## config.mk

```make
export PLATFORM = ihp-sg13g2
export DESIGN_NAME = instr_encoder
export DESIGN_NICKNAME = d
export VERILOG_FILES = /design/src/rtl/riscv_pkg.sv /design/src/rtl/instr_enc_fifo.sv /design/src/rtl/instr_encoder.sv
export SDC_FILE = /design/constraint.sdc
export NUM_CORES = 1
export LEC_CHECK = 0
export ABC_AREA = 1
export BUFFER_PORTS_ARGS = -buffer_cell sg13g2_buf_2
export CAP_MARGIN = 20
export CELL_PAD_IN_SITES_DETAIL_PLACEMENT = 1
export CELL_PAD_IN_SITES_GLOBAL_PLACEMENT = 2
export CORE_MARGIN = 17
export CORE_UTILIZATION = 34
export DETAILED_ROUTE_END_ITERATION = 8
export PLACE_DENSITY_LB_ADDON = 0.2
export SYNTH_ARGS = -nofsm -noshare
export SYNTH_HDL_FRONTEND = slang
export SYNTH_SLANG_ARGS = --single-unit
```

## constraint.sdc

```tcl
create_clock -name clk -period 2.6 [get_ports clk]
set_clock_uncertainty 0.2 [all_clocks]
set_input_delay 0.52 -clock clk [delete_from_list [all_inputs] [get_ports clk]]
set_output_delay 0.52 -clock clk [all_outputs]
set_load 0.02 [all_outputs]
```

## src/rtl/riscv_pkg.sv

```systemverilog
// riscv_pkg
// Shared definitions for the instruction encoder: RV32/RV64 base opcodes
// recognised by the control decoder, request-kind codes, encoder FSM states,
// the FIFO entry layout and small field-packing helpers.
package riscv_pkg;

  localparam logic [6:0] OP_R      = 7'b0110011;
  localparam logic [6:0] OP_RW     = 7'b0111011;
  localparam logic [6:0] OP_LOAD   = 7'b0000011;
  localparam logic [6:0] OP_STORE  = 7'b0100011;
  localparam logic [6:0] OP_BRANCH = 7'b1100011;
  localparam logic [6:0] OP_LUI    = 7'b0110111;
  localparam logic [6:0] OP_IMM    = 7'b0010011;

  typedef enum logic [2:0] {
    KIND_R      = 3'd0,
    KIND_RW     = 3'd1,
    KIND_LOAD   = 3'd2,
    KIND_STORE  = 3'd3,
    KIND_BRANCH = 3'd4,
    KIND_LI     = 3'd5,
    KIND_RSV6   = 3'd6,
    KIND_RSV7   = 3'd7
  } req_kind_e;

  typedef enum logic {
    S_IDLE = 1'b0,
    S_LI2  = 1'b1
  } enc_state_e;

  typedef struct packed {
    logic        last;
    logic [31:0] instr;
  } enc_word_t;

  // True when a 32-bit value is representable as a 12-bit signed immediate.
  function automatic logic fits_simm12(input logic [31:11] v_hi);
    return (v_hi == '0) || (v_hi == '1);
  endfunction

  function automatic logic [31:0] enc_r(input logic [6:0] f7, input logic [4:0] rs2,
                                        input logic [4:0] rs1, input logic [2:0] f3,
                                        input logic [4:0] rd, input logic [6:0] op);
    return {f7, rs2, rs1, f3, rd, op};
  endfunction

  function automatic logic [31:0] enc_i(input logic [11:0] imm12, input logic [4:0] rs1,
                                        input logic [2:0] f3, input logic [4:0] rd,
                                        input logic [6:0] op);
    return {imm12, rs1, f3, rd, op};
  endfunction

  function automatic logic [31:0] enc_s(input logic [11:0] imm12, input logic [4:0] rs2,
                                        input logic [4:0] rs1, input logic [2:0] f3);
    return {imm12[11:5], rs2, rs1, f3, imm12[4:0], OP_STORE};
  endfunction

  // Branch offsets are even, so bit 0 never reaches the word.
  function automatic logic [31:0] enc_b(input logic [12:1] off, input logic [4:0] rs2,
                                        input logic [4:0] rs1, input logic [2:0] f3);
    return {off[12], off[10:5], rs2, rs1, f3, off[4:1], off[11], OP_BRANCH};
  endfunction

  function automatic logic [31:0] enc_u(input logic [19:0] imm20, input logic [4:0] rd,
                                        input logic [6:0] op);
    return {imm20, rd, op};
  endfunction

endpackage

```

## src/rtl/instr_enc_fifo.sv

```systemverilog
// instr_enc_fifo
// Synchronous FIFO holding encoded words ({last, instr}) on their way to
// instruction memory. Head is presented combinationally; data reads as zero
// while empty so the output bus is clean after reset.
// Ports:
//   clk, rst_n      clock, synchronous active-low reset
//   wr_en_i/data_i  push request (ignored when full)
//   rd_en_i         pop request (ignored when empty)
//   rd_valid_o      FIFO not empty
//   rd_data_o       head entry
//   level_o         occupied entries
//   full_o          level == DEPTH
module instr_enc_fifo #(
  parameter int DEPTH = 4,
  parameter int WIDTH = 33
) (
  input  logic                     clk,
  input  logic                     rst_n,
  input  logic                     wr_en_i,
  input  logic [WIDTH-1:0]         wr_data_i,
  input  logic                     rd_en_i,
  output logic                     rd_valid_o,
  output logic [WIDTH-1:0]         rd_data_o,
  output logic [$clog2(DEPTH):0]   level_o,
  output logic                     full_o
);

  localparam int AW = $clog2(DEPTH);
  localparam int LW = AW + 1;

  logic [WIDTH-1:0] mem_q [DEPTH];
  logic [AW-1:0]    wr_ptr_q, wr_ptr_d;
  logic [AW-1:0]    rd_ptr_q, rd_ptr_d;
  logic [LW-1:0]    level_q, level_d;
  logic             empty;
  logic             push;
  logic             pop;

  assign empty  = (level_q == '0);
  assign full_o = (level_q == LW'(DEPTH));
  // Full-ness is judged on the pre-edge level: a simultaneous pop does not
  // make room for a push in the same cycle.
  assign push   = wr_en_i & ~full_o;
  assign pop    = rd_en_i & ~empty;

  always_comb begin
    wr_ptr_d = wr_ptr_q;
    rd_ptr_d = rd_ptr_q;
    level_d  = level_q;
    if (push) begin
      wr_ptr_d = wr_ptr_q + AW'(1);
    end
    if (pop) begin
      rd_ptr_d = rd_ptr_q + AW'(1);
    end
    if (push && !pop) begin
      level_d = level_q + LW'(1);
    end else if (pop && !push) begin
      level_d = level_q - LW'(1);
    end
  end

  always_ff @(posedge clk) begin
    if (!rst_n) begin
      wr_ptr_q <= '0;
      rd_ptr_q <= '0;
      level_q  <= '0;
    end else begin
      wr_ptr_q <= wr_ptr_d;
      rd_ptr_q <= rd_ptr_d;
      level_q  <= level_d;
    end
  end

  always_ff @(posedge clk) begin
    if (push) begin
      mem_q[wr_ptr_q] <= wr_data_i;
    end
  end

  assign rd_valid_o = ~empty;
  assign rd_data_o  = empty ? '0 : mem_q[rd_ptr_q];
  assign level_o    = level_q;

endmodule

```

## src/rtl/instr_encoder.sv

```systemverilog
// instr_encoder
// Assembles 32-bit RV instruction words from field-level requests and streams
// them to the instruction-memory write port through a small FIFO. The LI
// pseudo-op expands to ADDI, LUI, or LUI+ADDI.
// Optional build macro: INSTR_ENC_CHECK_EN adds the enc_err range checker.
// Ports:
//   clk, rst_n          clock, synchronous active-low reset
//   req_valid/req_ready request handshake
//   req_kind..req_imm   request fields (kind, registers, funct3/7, immediate)
//   out_valid/out_ready output handshake (FIFO head)
//   out_instr, out_last encoded word, final word of its request
//   fifo_level          occupied FIFO entries
//   enc_err             (INSTR_ENC_CHECK_EN) one-cycle error pulse after accept
//
// state  | meaning
// S_IDLE | ready for a new request; word 0 written at accept
// S_LI2  | LI needs its trailing ADDI; waiting for a free FIFO slot
module instr_encoder
  import riscv_pkg::*;
#(
  parameter int FIFO_DEPTH = 4
) (
  input  logic                          clk,
  input  logic                          rst_n,
  input  logic                          req_valid,
  output logic                          req_ready,
  input  logic [2:0]                    req_kind,
  input  logic [4:0]                    req_rd,
  input  logic [4:0]                    req_rs1,
  input  logic [4:0]                    req_rs2,
  input  logic [2:0]                    req_funct3,
  input  logic [6:0]                    req_funct7,
  input  logic [31:0]                   req_imm,
  output logic                          out_valid,
  input  logic                          out_ready,
  output logic [31:0]                   out_instr,
  output logic                          out_last,
  output logic [$clog2(FIFO_DEPTH):0]   fifo_level
`ifdef INSTR_ENC_CHECK_EN
  ,
  output logic                          enc_err
`endif
);

  enc_state_e  state_q, state_d;
  logic [4:0]  li_rd_q, li_rd_d;
  logic [11:0] li_lo_q, li_lo_d;

  logic        accept;
  logic        fifo_full;
  logic        wr_en;
  enc_word_t   wr_word;
  enc_word_t   head;
  logic [19:0] li_hi;

  assign req_ready = (state_q == S_IDLE) & ~fifo_full;
  assign accept    = req_valid & req_ready;

  // (imm + 0x800) >> 12: adding 0x800 carries into bit 12 exactly when
  // imm[11] is set, so the upper part is imm[31:12] + imm[11] (mod 2^20).
  assign li_hi = req_imm[31:12] + {19'd0, req_imm[11]};

  always_comb begin
    state_d       = state_q;
    li_rd_d       = li_rd_q;
    li_lo_d       = li_lo_q;
    wr_en         = 1'b0;
    wr_word.last  = 1'b1;
    wr_word.instr = '0;
    case (state_q)
      S_IDLE: begin
        if (accept) begin
          case (req_kind_e'(req_kind))
            KIND_R: begin
              wr_en         = 1'b1;
              wr_word.instr = enc_r(req_funct7, req_rs2, req_rs1, req_funct3, req_rd, OP_R);
            end
            KIND_RW: begin
              wr_en         = 1'b1;
              wr_word.instr = enc_r(req_funct7, req_rs2, req_rs1, req_funct3, req_rd, OP_RW);
            end
            KIND_LOAD: begin
              wr_en         = 1'b1;
              wr_word.instr = enc_i(req_imm[11:0], req_rs1, req_funct3, req_rd, OP_LOAD);
            end
            KIND_STORE: begin
              wr_en         = 1'b1;
              wr_word.instr = enc_s(req_imm[11:0], req_rs2, req_rs1, req_funct3);
            end
            KIND_BRANCH: begin
              wr_en         = 1'b1;
              wr_word.instr = enc_b(req_imm[12:1], req_rs2, req_rs1, req_funct3);
            end
            KIND_LI: begin
              wr_en = 1'b1;
              if (fits_simm12(req_imm[31:11])) begin
                wr_word.instr = enc_i(req_imm[11:0], 5'd0, 3'b000, req_rd, OP_IMM);
              end else begin
                wr_word.instr = enc_u(li_hi, req_rd, OP_LUI);
                if (req_imm[11:0] != 12'd0) begin
                  wr_word.last = 1'b0;
                  state_d      = S_LI2;
                  li_rd_d      = req_rd;
                  li_lo_d      = req_imm[11:0];
                end
              end
            end
            default: begin
              // Reserved kinds are consumed without producing a word.
              wr_en = 1'b0;
            end
          endcase
        end
      end
      S_LI2: begin
        if (!fifo_full) begin
          wr_en         = 1'b1;
          wr_word.instr = enc_i(li_lo_q, li_rd_q, 3'b000, li_rd_q, OP_IMM);
          state_d       = S_IDLE;
        end
      end
      default: begin
        state_d = S_IDLE;
      end
    endcase
  end

  always_ff @(posedge clk) begin
    if (!rst_n) begin
      state_q <= S_IDLE;
      li_rd_q <= '0;
      li_lo_q <= '0;
    end else begin
      state_q <= state_d;
      li_rd_q <= li_rd_d;
      li_lo_q <= li_lo_d;
    end
  end

  instr_enc_fifo #(
    .DEPTH (FIFO_DEPTH),
    .WIDTH (33)
  ) u_fifo (
    .clk        (clk),
    .rst_n      (rst_n),
    .wr_en_i    (wr_en),
    .wr_data_i  (wr_word),
    .rd_en_i    (out_ready),
    .rd_valid_o (out_valid),
    .rd_data_o  (head),
    .level_o    (fifo_level),
    .full_o     (fifo_full)
  );

  assign out_instr = head.instr;
  assign out_last  = head.last;

`ifdef INSTR_ENC_CHECK_EN
  logic err_d, err_q;

  always_comb begin
    err_d = 1'b0;
    if (accept) begin
      case (req_kind_e'(req_kind))
        KIND_BRANCH: begin
          err_d = req_imm[0]
                | ($signed(req_imm) < -32'sd4096)
                | ($signed(req_imm) >  32'sd4094);
        end
        KIND_LOAD, KIND_STORE: begin
          err_d = ~fits_simm12(req_imm[31:11]);
        end
        KIND_RSV6, KIND_RSV7: begin
          err_d = 1'b1;
        end
        default: begin
          err_d = 1'b0;
        end
      endcase
    end
  end

  always_ff @(posedge clk) begin
    if (!rst_n) begin
      err_q <= 1'b0;
    end else begin
      err_q <= err_d;
    end
  end

  assign enc_err = err_q;
`endif

endmodule

```

## ihp-sg13g2_excerpts/config.mk

```make
# From ihp-sg13g2/config.mk (excerpt)
# The design's config.mk overrides what is set with ?=.
export DONT_USE_CELLS += \
sg13g2_lgcp_1 \
sg13g2_sighold \
sg13g2_slgcp_1 \
sg13g2_dfrbp_2
export CORE_MARGIN ?= 17.5
export PLACE_DENSITY ?= 0.65
export MIN_ROUTING_LAYER    ?= Metal2
export MAX_ROUTING_LAYER    ?= Metal5
```

## ihp-sg13g2_excerpts/tech.lef

```lef
# From ihp-sg13g2/lef/sg13g2_tech.lef (excerpt)
LAYER Metal1
  TYPE ROUTING ;
  DIRECTION HORIZONTAL ;
  PITCH 0.42 ;
  WIDTH 0.16 ;
END Metal1
LAYER Metal2
  TYPE ROUTING ;
  DIRECTION VERTICAL ;
  PITCH 0.48 ;
  WIDTH 0.20 ;
END Metal2
LAYER Metal3
  TYPE ROUTING ;
  DIRECTION HORIZONTAL ;
  PITCH 0.42 ;
  WIDTH 0.20 ;
END Metal3
LAYER Metal4
  TYPE ROUTING ;
  DIRECTION VERTICAL ;
  PITCH 0.48 ;
  WIDTH 0.20 ;
END Metal4
LAYER Metal5
  TYPE ROUTING ;
  DIRECTION HORIZONTAL ;
  PITCH 0.42 ;
  WIDTH 0.20 ;
END Metal5
# From ihp-sg13g2/lef/sg13g2_stdcell.lef (excerpt)
SITE CoreSite
  CLASS CORE ;
  SIZE 0.48 BY 3.78 ;
END CoreSite
```

## ihp-sg13g2_excerpts/setRC.tcl

```tcl
# From ihp-sg13g2/setRC.tcl (excerpt)
# Resistance in kohm and capacitance in pF, per um of wire. Final timing uses extracted values instead.
set_layer_rc -layer Metal2 -resistance 2.53519E-03 -capacitance 1.69121E-04
set_layer_rc -layer Metal3 -resistance 1.54329E-03 -capacitance 1.82832E-04
set_layer_rc -layer Metal4 -resistance 6.31424E-04 -capacitance 1.66454E-04
set_layer_rc -layer Metal5 -resistance 6.84051E-04 -capacitance 8.57431E-05
set_wire_rc -signal -resistance 2.07259E-03 -capacitance 1.73072E-04
set_wire_rc -clock -resistance 2.48603E-03 -capacitance 1.44812E-04
```

## ihp-sg13g2_excerpts/cells.lib

```liberty
/* Excerpt of the cell library that the flow read, with its values unchanged. Cells: for some kinds
   of gate, the type with the most instances after synthesis of the first run. It also covers part
   of the worst setup path after layout of the first run. Some of that path's arcs have their delay
   table, in full. Of an arc's conditions, only those that set its delay on the path are kept. Other
   cells, attributes and tables are omitted. */
/* ihp-sg13g2/lib/sg13g2_stdcell_typ_1p20V_25C.lib */
library (sg13g2_stdcell_typ_1p20V_25C) {
  delay_model : table_lookup;
  capacitive_load_unit (1,pf);
  leakage_power_unit : "1pW";
  time_unit : "1ns";
  voltage_unit : "1V";
  nom_temperature : 25;
  nom_voltage : 1.2;
  operating_conditions (sg13g2_stdcell_typ_1p20V_25C) {
    process : 1;
    temperature : 25;
    voltage : 1.2;
  }
  lu_table_template (TIMING_DELAY_7x7ds1) {
    variable_1 : input_net_transition;
    variable_2 : total_output_net_capacitance;
  }
  cell (sg13g2_a21oi_1) {
    area : 9.072;
    cell_leakage_power : 114.477;
    pin (Y) {
      direction : "output";
      function : "!((A1*A2)+B1)";
      max_capacitance : 0.3;
      timing () {
        related_pin : "B1";
        timing_sense : negative_unate;
        timing_type : combinational;
        when : "(A1 * !A2)";
        cell_fall (TIMING_DELAY_7x7ds1) {
          index_1 ("0.0186, 0.0966, 0.174, 0.3294, 0.6408, 1.263, 2.5074");
          index_2 ("0.001, 0.0234, 0.039, 0.0648, 0.108, 0.18, 0.3");
          values ( \
            "0.0222611, 0.0743531, 0.10908, 0.166455, 0.262454, 0.422416, 0.68893", \
            "0.0440485, 0.120523, 0.158282, 0.216673, 0.31273, 0.47274, 0.739557", \
            "0.0556424, 0.155019, 0.199287, 0.263072, 0.361697, 0.521813, 0.78804", \
            "0.0705636, 0.206756, 0.263456, 0.340963, 0.451861, 0.618426, 0.885465", \
            "0.0902977, 0.282609, 0.35997, 0.462048, 0.600134, 0.793414, 1.07854", \
            "0.11463, 0.387467, 0.498386, 0.638619, 0.826027, 1.07259, 1.41312", \
            "0.142128, 0.521548, 0.682962, 0.887897, 1.14802, 1.48885, 1.93339" \
          );
        }
      }
    }
    pin (A1) {
      direction : "input";
      capacitance : 0.00301392;
      rise_capacitance : 0.00298592;
      fall_capacitance : 0.00304192;
    }
    pin (A2) {
      direction : "input";
      capacitance : 0.00304949;
      rise_capacitance : 0.00309582;
      fall_capacitance : 0.00300316;
    }
    pin (B1) {
      direction : "input";
      capacitance : 0.00287829;
      rise_capacitance : 0.0029488;
      fall_capacitance : 0.00280779;
    }
  }
  cell (sg13g2_dfrbpq_1) {
    area : 48.9888;
    cell_leakage_power : 510.516;
    pin (Q) {
      direction : "output";
      function : "IQ";
      max_capacitance : 0.3;
    }
    pin (CLK) {
      direction : "input";
      capacitance : 0.00276968;
      rise_capacitance : 0.00296935;
      fall_capacitance : 0.00253673;
    }
    pin (D) {
      direction : "input";
      capacitance : 0.00141962;
      rise_capacitance : 0.00140953;
      fall_capacitance : 0.00142972;
    }
    pin (RESET_B) {
      direction : "input";
      capacitance : 0.00508666;
      rise_capacitance : 0.00509659;
      fall_capacitance : 0.00507838;
    }
    ff (IQ,IQN) {
      clear : "RESET_B'";
      clocked_on : "CLK";
      next_state : "D";
    }
  }
  cell (sg13g2_inv_1) {
    area : 5.4432;
    cell_leakage_power : 63.0032;
    pin (Y) {
      direction : "output";
      function : "!(A)";
      max_capacitance : 0.3;
    }
    pin (A) {
      direction : "input";
      capacitance : 0.00286745;
      rise_capacitance : 0.0029192;
      fall_capacitance : 0.00281571;
    }
  }
  cell (sg13g2_nand2_1) {
    area : 7.2576;
    cell_leakage_power : 81.2456;
    pin (Y) {
      direction : "output";
      function : "!(A*B)";
      max_capacitance : 0.3;
    }
    pin (A) {
      direction : "input";
      capacitance : 0.00288593;
      rise_capacitance : 0.00292764;
      fall_capacitance : 0.00284422;
    }
    pin (B) {
      direction : "input";
      capacitance : 0.00297812;
      rise_capacitance : 0.00309603;
      fall_capacitance : 0.0028602;
    }
  }
  cell (sg13g2_o21ai_1) {
    area : 9.072;
    cell_leakage_power : 126.64;
    pin (Y) {
      direction : "output";
      function : "!((A1+A2)*B1)";
      max_capacitance : 0.3;
      timing () {
        related_pin : "B1";
        timing_sense : negative_unate;
        timing_type : combinational;
        when : "(!A1 * A2)";
        cell_rise (TIMING_DELAY_7x7ds1) {
          index_1 ("0.0186, 0.0966, 0.174, 0.3294, 0.6408, 1.263, 2.5074");
          index_2 ("0.001, 0.0234, 0.039, 0.0648, 0.108, 0.18, 0.3");
          values ( \
            "0.0262113, 0.103863, 0.156151, 0.242507, 0.386914, 0.627693, 1.0289", \
            "0.049992, 0.147256, 0.200681, 0.287231, 0.43188, 0.672791, 1.0747", \
            "0.0625123, 0.18345, 0.241251, 0.329751, 0.474512, 0.715363, 1.11694", \
            "0.0802571, 0.241576, 0.311932, 0.411152, 0.56194, 0.803997, 1.20556", \
            "0.103777, 0.328262, 0.421662, 0.547293, 0.722422, 0.979961, 1.38616", \
            "0.13537, 0.446501, 0.576663, 0.744918, 0.972709, 1.28196, 1.72688", \
            "0.176977, 0.604649, 0.788552, 1.02673, 1.33513, 1.7471, 2.29607" \
          );
        }
      }
    }
    pin (A1) {
      direction : "input";
      capacitance : 0.00337155;
      rise_capacitance : 0.00346418;
      fall_capacitance : 0.00327892;
    }
    pin (A2) {
      direction : "input";
      capacitance : 0.0033406;
      rise_capacitance : 0.00352754;
      fall_capacitance : 0.00315366;
    }
    pin (B1) {
      direction : "input";
      capacitance : 0.00320963;
      rise_capacitance : 0.00329962;
      fall_capacitance : 0.00311964;
    }
  }
}
```

# Use of the excerpt's cells after synthesis of the first run
[synth_cell_usage]
columns = ["lib_cell", "n", "area_um2"]
rows = [
  ["nand2_1", 253, 1836.2],
  ["dfrbpq_1", 155, 7593.3],
  ["a21oi_1", 125, 1134.0],
  ["inv_1", 119, 647.7],
  ["o21ai_1", 115, 1043.3],
  ["types not in the excerpt (23)", 288, 3107.6],
  ["total", 1055, 15362.1],
]

# Slew, load and delay along the final worst setup path of the first run
# Loads are pin plus wire capacitance. Wire resistance can move a delay away from a plain table lookup.
[layout_path_start]
path_kind = "register -> output"
launch_clock_arrival_ns = 0.3667
[layout_arcs]
columns = ["lib_cell", "pins", "edge_in_out", "wire_delay_in_ns", "in_slew_ns", "load_pF", "arc_delay_ns"]
rows = [
  ["dfrbpq_1", "CLK -> Q", "rise -> rise", 0.0000, 0.0244, 0.0102, 0.1858],
  ["buf_1", "A -> X", "rise -> rise", 0.0002, 0.0508, 0.0632, 0.2384],
  ["buf_1", "A -> X", "rise -> rise", 0.0040, 0.2617, 0.0385, 0.2307],
  ["buf_1", "A -> X", "rise -> rise", 0.0007, 0.1631, 0.0437, 0.2236],
  ["a21oi_1", "B1 -> Y", "rise -> fall", 0.0012, 0.1835, 0.0042, 0.0712],
  ["o21ai_1", "B1 -> Y", "fall -> rise", 0.0000, 0.0659, 0.0081, 0.0691],
  ["a21oi_1", "A2 -> Y", "rise -> fall", 0.0001, 0.1217, 0.0100, 0.1219],
  ["buf_2", "A -> X", "fall -> fall", 0.0002, 0.0838, 0.0218, 0.1196],
]
[layout_capture]
arrival_ns = 1.6337
t_required_ns = 1.8800
slack_ns = 0.2463

==> impl_results.md, run 1 <==
* Slew Limit Fails at 0
* Arrival @ worst endpoint at 1.63 ns
* Max-cap violations at 0
* GRT Util Overall at 8.04%
* PD cells at 439 nW/µm²
* Post-Synthesis Cells at 1055
* Period utilisation layout at 90.5%
* Die width at 247 µm
* Synth Register Bits at 155
* Synth top area share at 49.4%
* Tap Count at 0
* GRT Residual Overflow at 0
* Die footprint at 60800 µm²
* Hpwl dp at 29300 µm
* FILL cells at 3193
* H-tree depth at 5
* Synth unique cells at 28
* Failing checks: max-fanout violations
* Syn Area/Cell at 14.6 µm²
* WS Path Type: reg2out
* Most frequent cells in the layout: nand2_1, tiehi, dfrbpq_1
* CTS tree: done
* Routed vias/inst at 5.31
* Mapped Area at 15400 µm²
* Final min period at 2.35 ns
* Seq pwr share at 51.0%
* Max-fanout violation count at 1
* Worst Hold Depth at 1
* Core area at 44100 µm²
* Initial antenna violation count at 0
* Unrepaired setup endpoints after global routing: no
* Drt total wl at 36500 µm
* Largest net degree at the start of global routing at 17
* Reg2reg setup slack at 0.34 ns
* Slew @ Worst Pin at 0.340 ns
* Top post-synthesis cells by area: dfrbpq_1, nand2_1, a21oi_1
* Starting Density at 34.8%
* Net Sw Power at 1.90 mW
* Bufs on Longest Clock Path at 3
* Comb power frac at 17.6%
* Setup Buffers After CTS at 0
* Synthesis Warnings at 1
* Switching portion of total power at 22.6%
* DP Area at 17700 µm²
* Dominant cell type by area after synthesis: dfrbpq_1
* DRC viols at 0
* Power Total at 8.44 mW
* Leakage power at 1520 nW
* Clk network pwr share at 31.4%
* Chip height at 247 µm
* Reg clk slew, reported paths at 0.02 ns
* Fin Setup TNS at 0 ns
* Final hold violations at 0
* Worst-path fanout max at 8
* CTS Buf Count at 49
* Skew-Pair Late Insertion Delay at 0.37 ns
* Vias at 7538
* Row cnt at 55
* CP max-delay cell: buf_1
* HP Start: u_fifo.mem_q[3][1]
* Net count, final at 1481
* Post-route cell area at 19200 µm²
* R2R Path End: u_fifo.mem_q[1][5]
* CP required at 1.88 ns
* Root Buffer: buf_8
* R2r worst-path depth at 16
* Worst rel slew slack at 86.4%
* Synth-to-Final Area Change at 25.0%
* Peak supply drop at 40.0 mV
* Worst setup EP type: output pin
* Ant. Diodes at 0
* Pint at 6.53 mW
* Pre-Repair DR Iteration Count at 4
* Post-layout worst setup margin at 0.246 ns
* Status: complete, but fails checks
* Final ANT Viol Nets at 0
* Hold Path Sink: u_fifo.mem_q[3][1]
* Place WS at -0.0338 ns
* Vias in the first global route at 8295
* Final number of setup-violating endpoints at 0
* Io pins at 102
* Worst r2r src: u_fifo.level_o[0]
* Critical path's most frequent cell: buf_1
* First-pass GRT wire length at 56300 µm
* Buffers on Ports at 101
* Routability cong. at 0.530
* Initial drt markers at 290
* Main synth FF type: dfrbpq_1
* DR WL/cell at 25.7 µm
* Seq/Total Area, Yosys at 49.4%
* Share of layout cells above drive strength 1 at 14.9%
* Max Freq at 0.425 GHz
* Post-layout util at 43.5%
* Worst-path cell chain: buf_1, buf_1, buf_1, a21oi_1, o21ai_1, a21oi_1, buf_2
* HP Class: reg2reg
* Commonest non-fill, non-tap cell in the layout: nand2_1
* Critical Path Max Stage Delay at 0.24 ns
* Clk sink count at 155
* CP startpoint kind: register
cells in the mapped netlist (9+ instances only):
cell type,number
a21oi_1,125
a22oi_1,12
buf_1,39
buf_4,11
buf_8,9
dfrbpq_1,155
inv_1,119
mux2_1,35
nand2_1,253
nand2_2,29
nand2b_1,34
nand3_1,26
nor2_1,49
nor3_1,12
o21ai_1,115
how the worst max path moves through the flow:
stage                     endpoint  slack [ns]
5_1_grt               out_instr[3]        0.03
3_5_place_dp               state_q       -0.03
6_report              out_instr[3]        0.25
4_1_cts              out_instr[30]        0.11
3_3_place_gp   u_fifo.mem_q[2][32]        0.04
2_1_floorplan           li_lo_q[1]        0.08
logic make-up after synthesis:
group                  Yosys count  synth area share [%]
AND/OR/NAND/NOR                424                  22.2
AO/OA/AOI/OAI                  255                  15.3
buffers and inverters          183                  8.75
flip-flops                     155                  49.4
multiplexers                    35                  4.13
XOR/XNOR                         2                 0.189
other                            1                0.0472
routing by layer:
| metal | vias to the layer above | track usage (%) | wire length (µm) |
|---|---|---|---|
| Metal1 | 4112 | - | - |
| Metal2 | 3390 | 18.8 | 18700 |
| Metal3 | 36 | 13.8 | 17700 |
| Metal4 | 0 | 0 | 139 |
| Metal5 | - | 0 | 0 |
final cells by class:
cell class,count,area (µm²),share of cell area (%)
tie cells,155,1120,5.86
clock buffers,49,1500,7.83
inverters,121,662,3.45
flip-flops and latches,155,7600,39.6
repair buffers,219,1870,9.71
multi-input cells,716,6420,33.4
clock inverters,5,27.2,0.142
state kept, by name (all words and copies together), names as in the netlist, named ones only:
register         cells
u_fifo.rd_ptr_q      2
state_q              1
u_fifo.mem_q       128
u_fifo.wr_ptr_q      2
u_fifo.level_o       3
li_lo_q             12
li_rd_q              5
critical path: cells and delay by family (launching register included):
kind	cells	cell delay (ns)
flip-flops	1	0.19
AO/OA/AOI/OAI	3	0.26
buffers and inverters	4	0.81
repair_timing:
item / 4_1_cts / 5_1_grt
hold buffers: 0 / 0
resized for setup: 0 / 2
endpoints found under the setup margin: 0 / 8
through the flow:
step                instances  hold slack [ns]
finish                   1420           0.0801
global route             1420           0.0932
detailed placement       1366           0.0792
CTS                      1420           0.0863
floorplan                1209           0.0641
global placement         1366           0.0776
power groups by stage:
stage	clock, mW	sequential, mW	combinational, mW
after floorplan	0	4.27	0.997
after global placement	0	4.31	1.49
after detailed placement	0	4.33	1.51
after CTS	2.69	4.31	1.52
after global routing	2.79	4.35	1.70
final	2.65	4.30	1.49
(Power assumes the default switching activity.)
==> run 2: changes to the inputs <==
--- a/config.mk
+++ b/config.mk
@@ -16,4 +16,5 @@
 export PLACE_DENSITY_LB_ADDON = 0.2
 export SYNTH_ARGS = -nofsm -noshare
 export SYNTH_HDL_FRONTEND = slang
+export SYNTH_HIERARCHICAL = 1
 export SYNTH_SLANG_ARGS = --single-unit
==> impl_results.md, run 2 <==
* Largest Register: u_fifo/mem_q
* Largest net degree at the start of global routing at 17
* Critical path's most frequent cell: buf_1
* Worst r2r src: u_fifo/level_o[0]
* Seq/Total Area, Yosys at 49.9%
* CTS tree: done
* Chip height at 248 µm
* Metal2 wire length at 19100 µm
* WS Path Type: reg2out
* First-pass GRT wire length at 57600 µm
* Core area at 45200 µm²
* Buffers on Ports at 101
* Synth-to-Final Area Change at 25.5%
* Syn Area/Cell at 14.3 µm²
* H-tree depth at 5
* Main synth FF type: dfrbpq_1
* GRT Util Overall at 8.11%
* Starting Density at 34.5%
* Post-Synthesis Cells at 1092
* PD cells at 470 nW/µm²
* Skew-Pair Late Insertion Delay at 0.37 ns
* CTS Buf Count at 49
* Final min period at 2.36 ns
* Unrepaired setup endpoints after global routing: no
* Arrival @ worst endpoint at 1.64 ns
* Top cells by instance count after synthesis: nand2_1, o21ai_1, dfrbpq_1
* Io pins at 102
* Row cnt at 56
* Status: complete, but fails checks
* Net count, final at 1538
* Critical Path Max Stage Delay at 0.25 ns
* Die footprint at 61600 µm²
* HP Class: reg2reg
* Pre-Repair DR Iteration Count at 4
* Top post-synthesis cells by area: dfrbpq_1, o21ai_1, nand2_1
* CP max-delay cell: dfrbpq_1
* Drt total wl at 37400 µm
* Vias in the first global route at 8756
* Routed vias/inst at 5.33
* DR WL/cell at 25.4 µm
* Slew @ Worst Pin at 0.402 ns
* Slew Limit Fails at 0
* Largest register FFs at 132
* Leakage power at 1560 nW
* Hpwl dp at 30000 µm
* Die width at 248 µm
* Tap Count at 0
* Worst-path cell chain: buf_1, buf_1, buf_1, nand2b_1, nand3_1, a21oi_1, buf_2
* HP Start: u_fifo/mem_q[0][13]
* Initial drt markers at 241
* Post_cts resized at 0
* Mapped Area at 15600 µm²
* Count leader, synth: nand2_1
* Reg clk slew, reported paths at 0.03 ns
* Hold Buf Count CTS at 0
* Final ANT Viol Nets at 0
* Synth Register Bits at 159
* GRT Residual Overflow at 0
* Synthesis Warnings at 4
* Commonest non-fill, non-tap cell in the layout: nand2_1
* Max Freq at 0.423 GHz
* Worst rel slew slack at 84.0%
* Routed Metal4 length at 207 µm
* Synth top area share at 49.9%
* Period utilisation layout at 90.8%
* Bufs on Longest Clock Path at 3
* Regs by FF count: u_fifo/mem_q: 132 flops, li_lo_q: 12 flops, li_rd_q: 5 flops
* Max-cap violations at 0
* Final number of setup-violating endpoints at 0
* Peak supply drop at 30.1 mV
* Max-fanout violation count at 1
* Routability cong. at 0.525
* Initial antenna violation count at 0
* Ant. Diodes at 0
* Final hold violations at 0
* Clk sink count at 159
* Post-layout worst setup margin at 0.238 ns
* CP startpoint kind: register
* Worst setup EP type: output pin
* Failing checks: max-fanout violations
* Setup Buffers After CTS at 0
* Root Buffer: buf_8
* Share of layout cells above drive strength 1 at 12.8%
* WL Metal3 at 18000 µm
* Vias at 7853
* Worst-path fanout max at 8
* Power Total at 9.20 mW
* Synth unique cells at 29
* Dominant cell type by area after synthesis: dfrbpq_1
* Place WS at -0.146 ns
* Post-layout util at 43.3%
* CP required at 1.88 ns
* Most frequent cells in the layout: nand2_1, o21ai_1, dfrbpq_1, tiehi, inv_1
* DRC viols at 0
run 2: cell types whose count changed in the layout (fill, tap and decap cells not counted), sizes merged, moves of 17 or more:
| cell | change |
|---|---|
| nand2 | -46 |
| nand3 | +24 |
| nor2 | -17 |
| mux2 | -35 |
| nand2b | +42 |
| a21oi | -28 |
| buf | +18 |
| o21ai | +76 |
run 2: stage by stage:
stage               cell area (µm²)  TNS [ns]  std cells  hold WS, ns
CTS                           19600         0       1473       0.0870
floorplan                     16700         0       1249       0.0645
detailed placement            18100     -4.50       1423       0.0785
global placement              18100     -2.09       1423       0.0746
finish                        19600         0       1473       0.0840
global route                  19600         0       1473       0.0984
run 2: cells by family after synthesis:
group | share of synthesized area, %
buf+inv | 9.02
simple gates | 22.5
xor+xnor | 0.465
compound gates | 18.0
flops | 49.9
other cells | 0.0930
run 2: critical path, delay by kind of cell (launching register included):
kind / cells / cell delay [ns]
AOI/OAI and AO/OA: 1 / 0.09
buffers and inverters: 4 / 0.78
DFF: 1 / 0.25
and+or+nand+nor: 2 / 0.14
run 2: per-layer routing:
metal / vias up / track usage, % / part of all wire [%]
Metal3: 30 / 14.3 / 48
Metal4: 0 / 0 / 0.55
Metal2: 3516 / 18.6 / 51
Metal1: 4307 / - / -
Metal5: - / 0 / 0
run 2: worst paths after layout:
| kind | endpoint | slack [ns] | cells after the start |
|---|---|---|---|
| worst min-delay path | u_fifo/mem_q[0][13] | 0.08 | 2 |
| worst max-delay path | out_instr[2] | 0.24 | 7 |
| worst min register to register | u_fifo/mem_q[0][13] | 0.08 | 2 |
| worst max register to register | u_fifo/mem_q[0][6] | 0.41 | 14 |
run 2: report_power, final:
group	internal (mW)	switching [mW]
combinational	0.778	1.22
sequential	4.31	0.233
clock	1.82	0.831
run 2: area by class of cell:
type,count,area (µm²)
multi-input combinational,742,6390
timing repair buffer,237,2050
clock buffer,49,1500
inverter,126,688
sequential,159,7790
tie,159,1150
clock inverter,1,5.44
fill,3323,25600
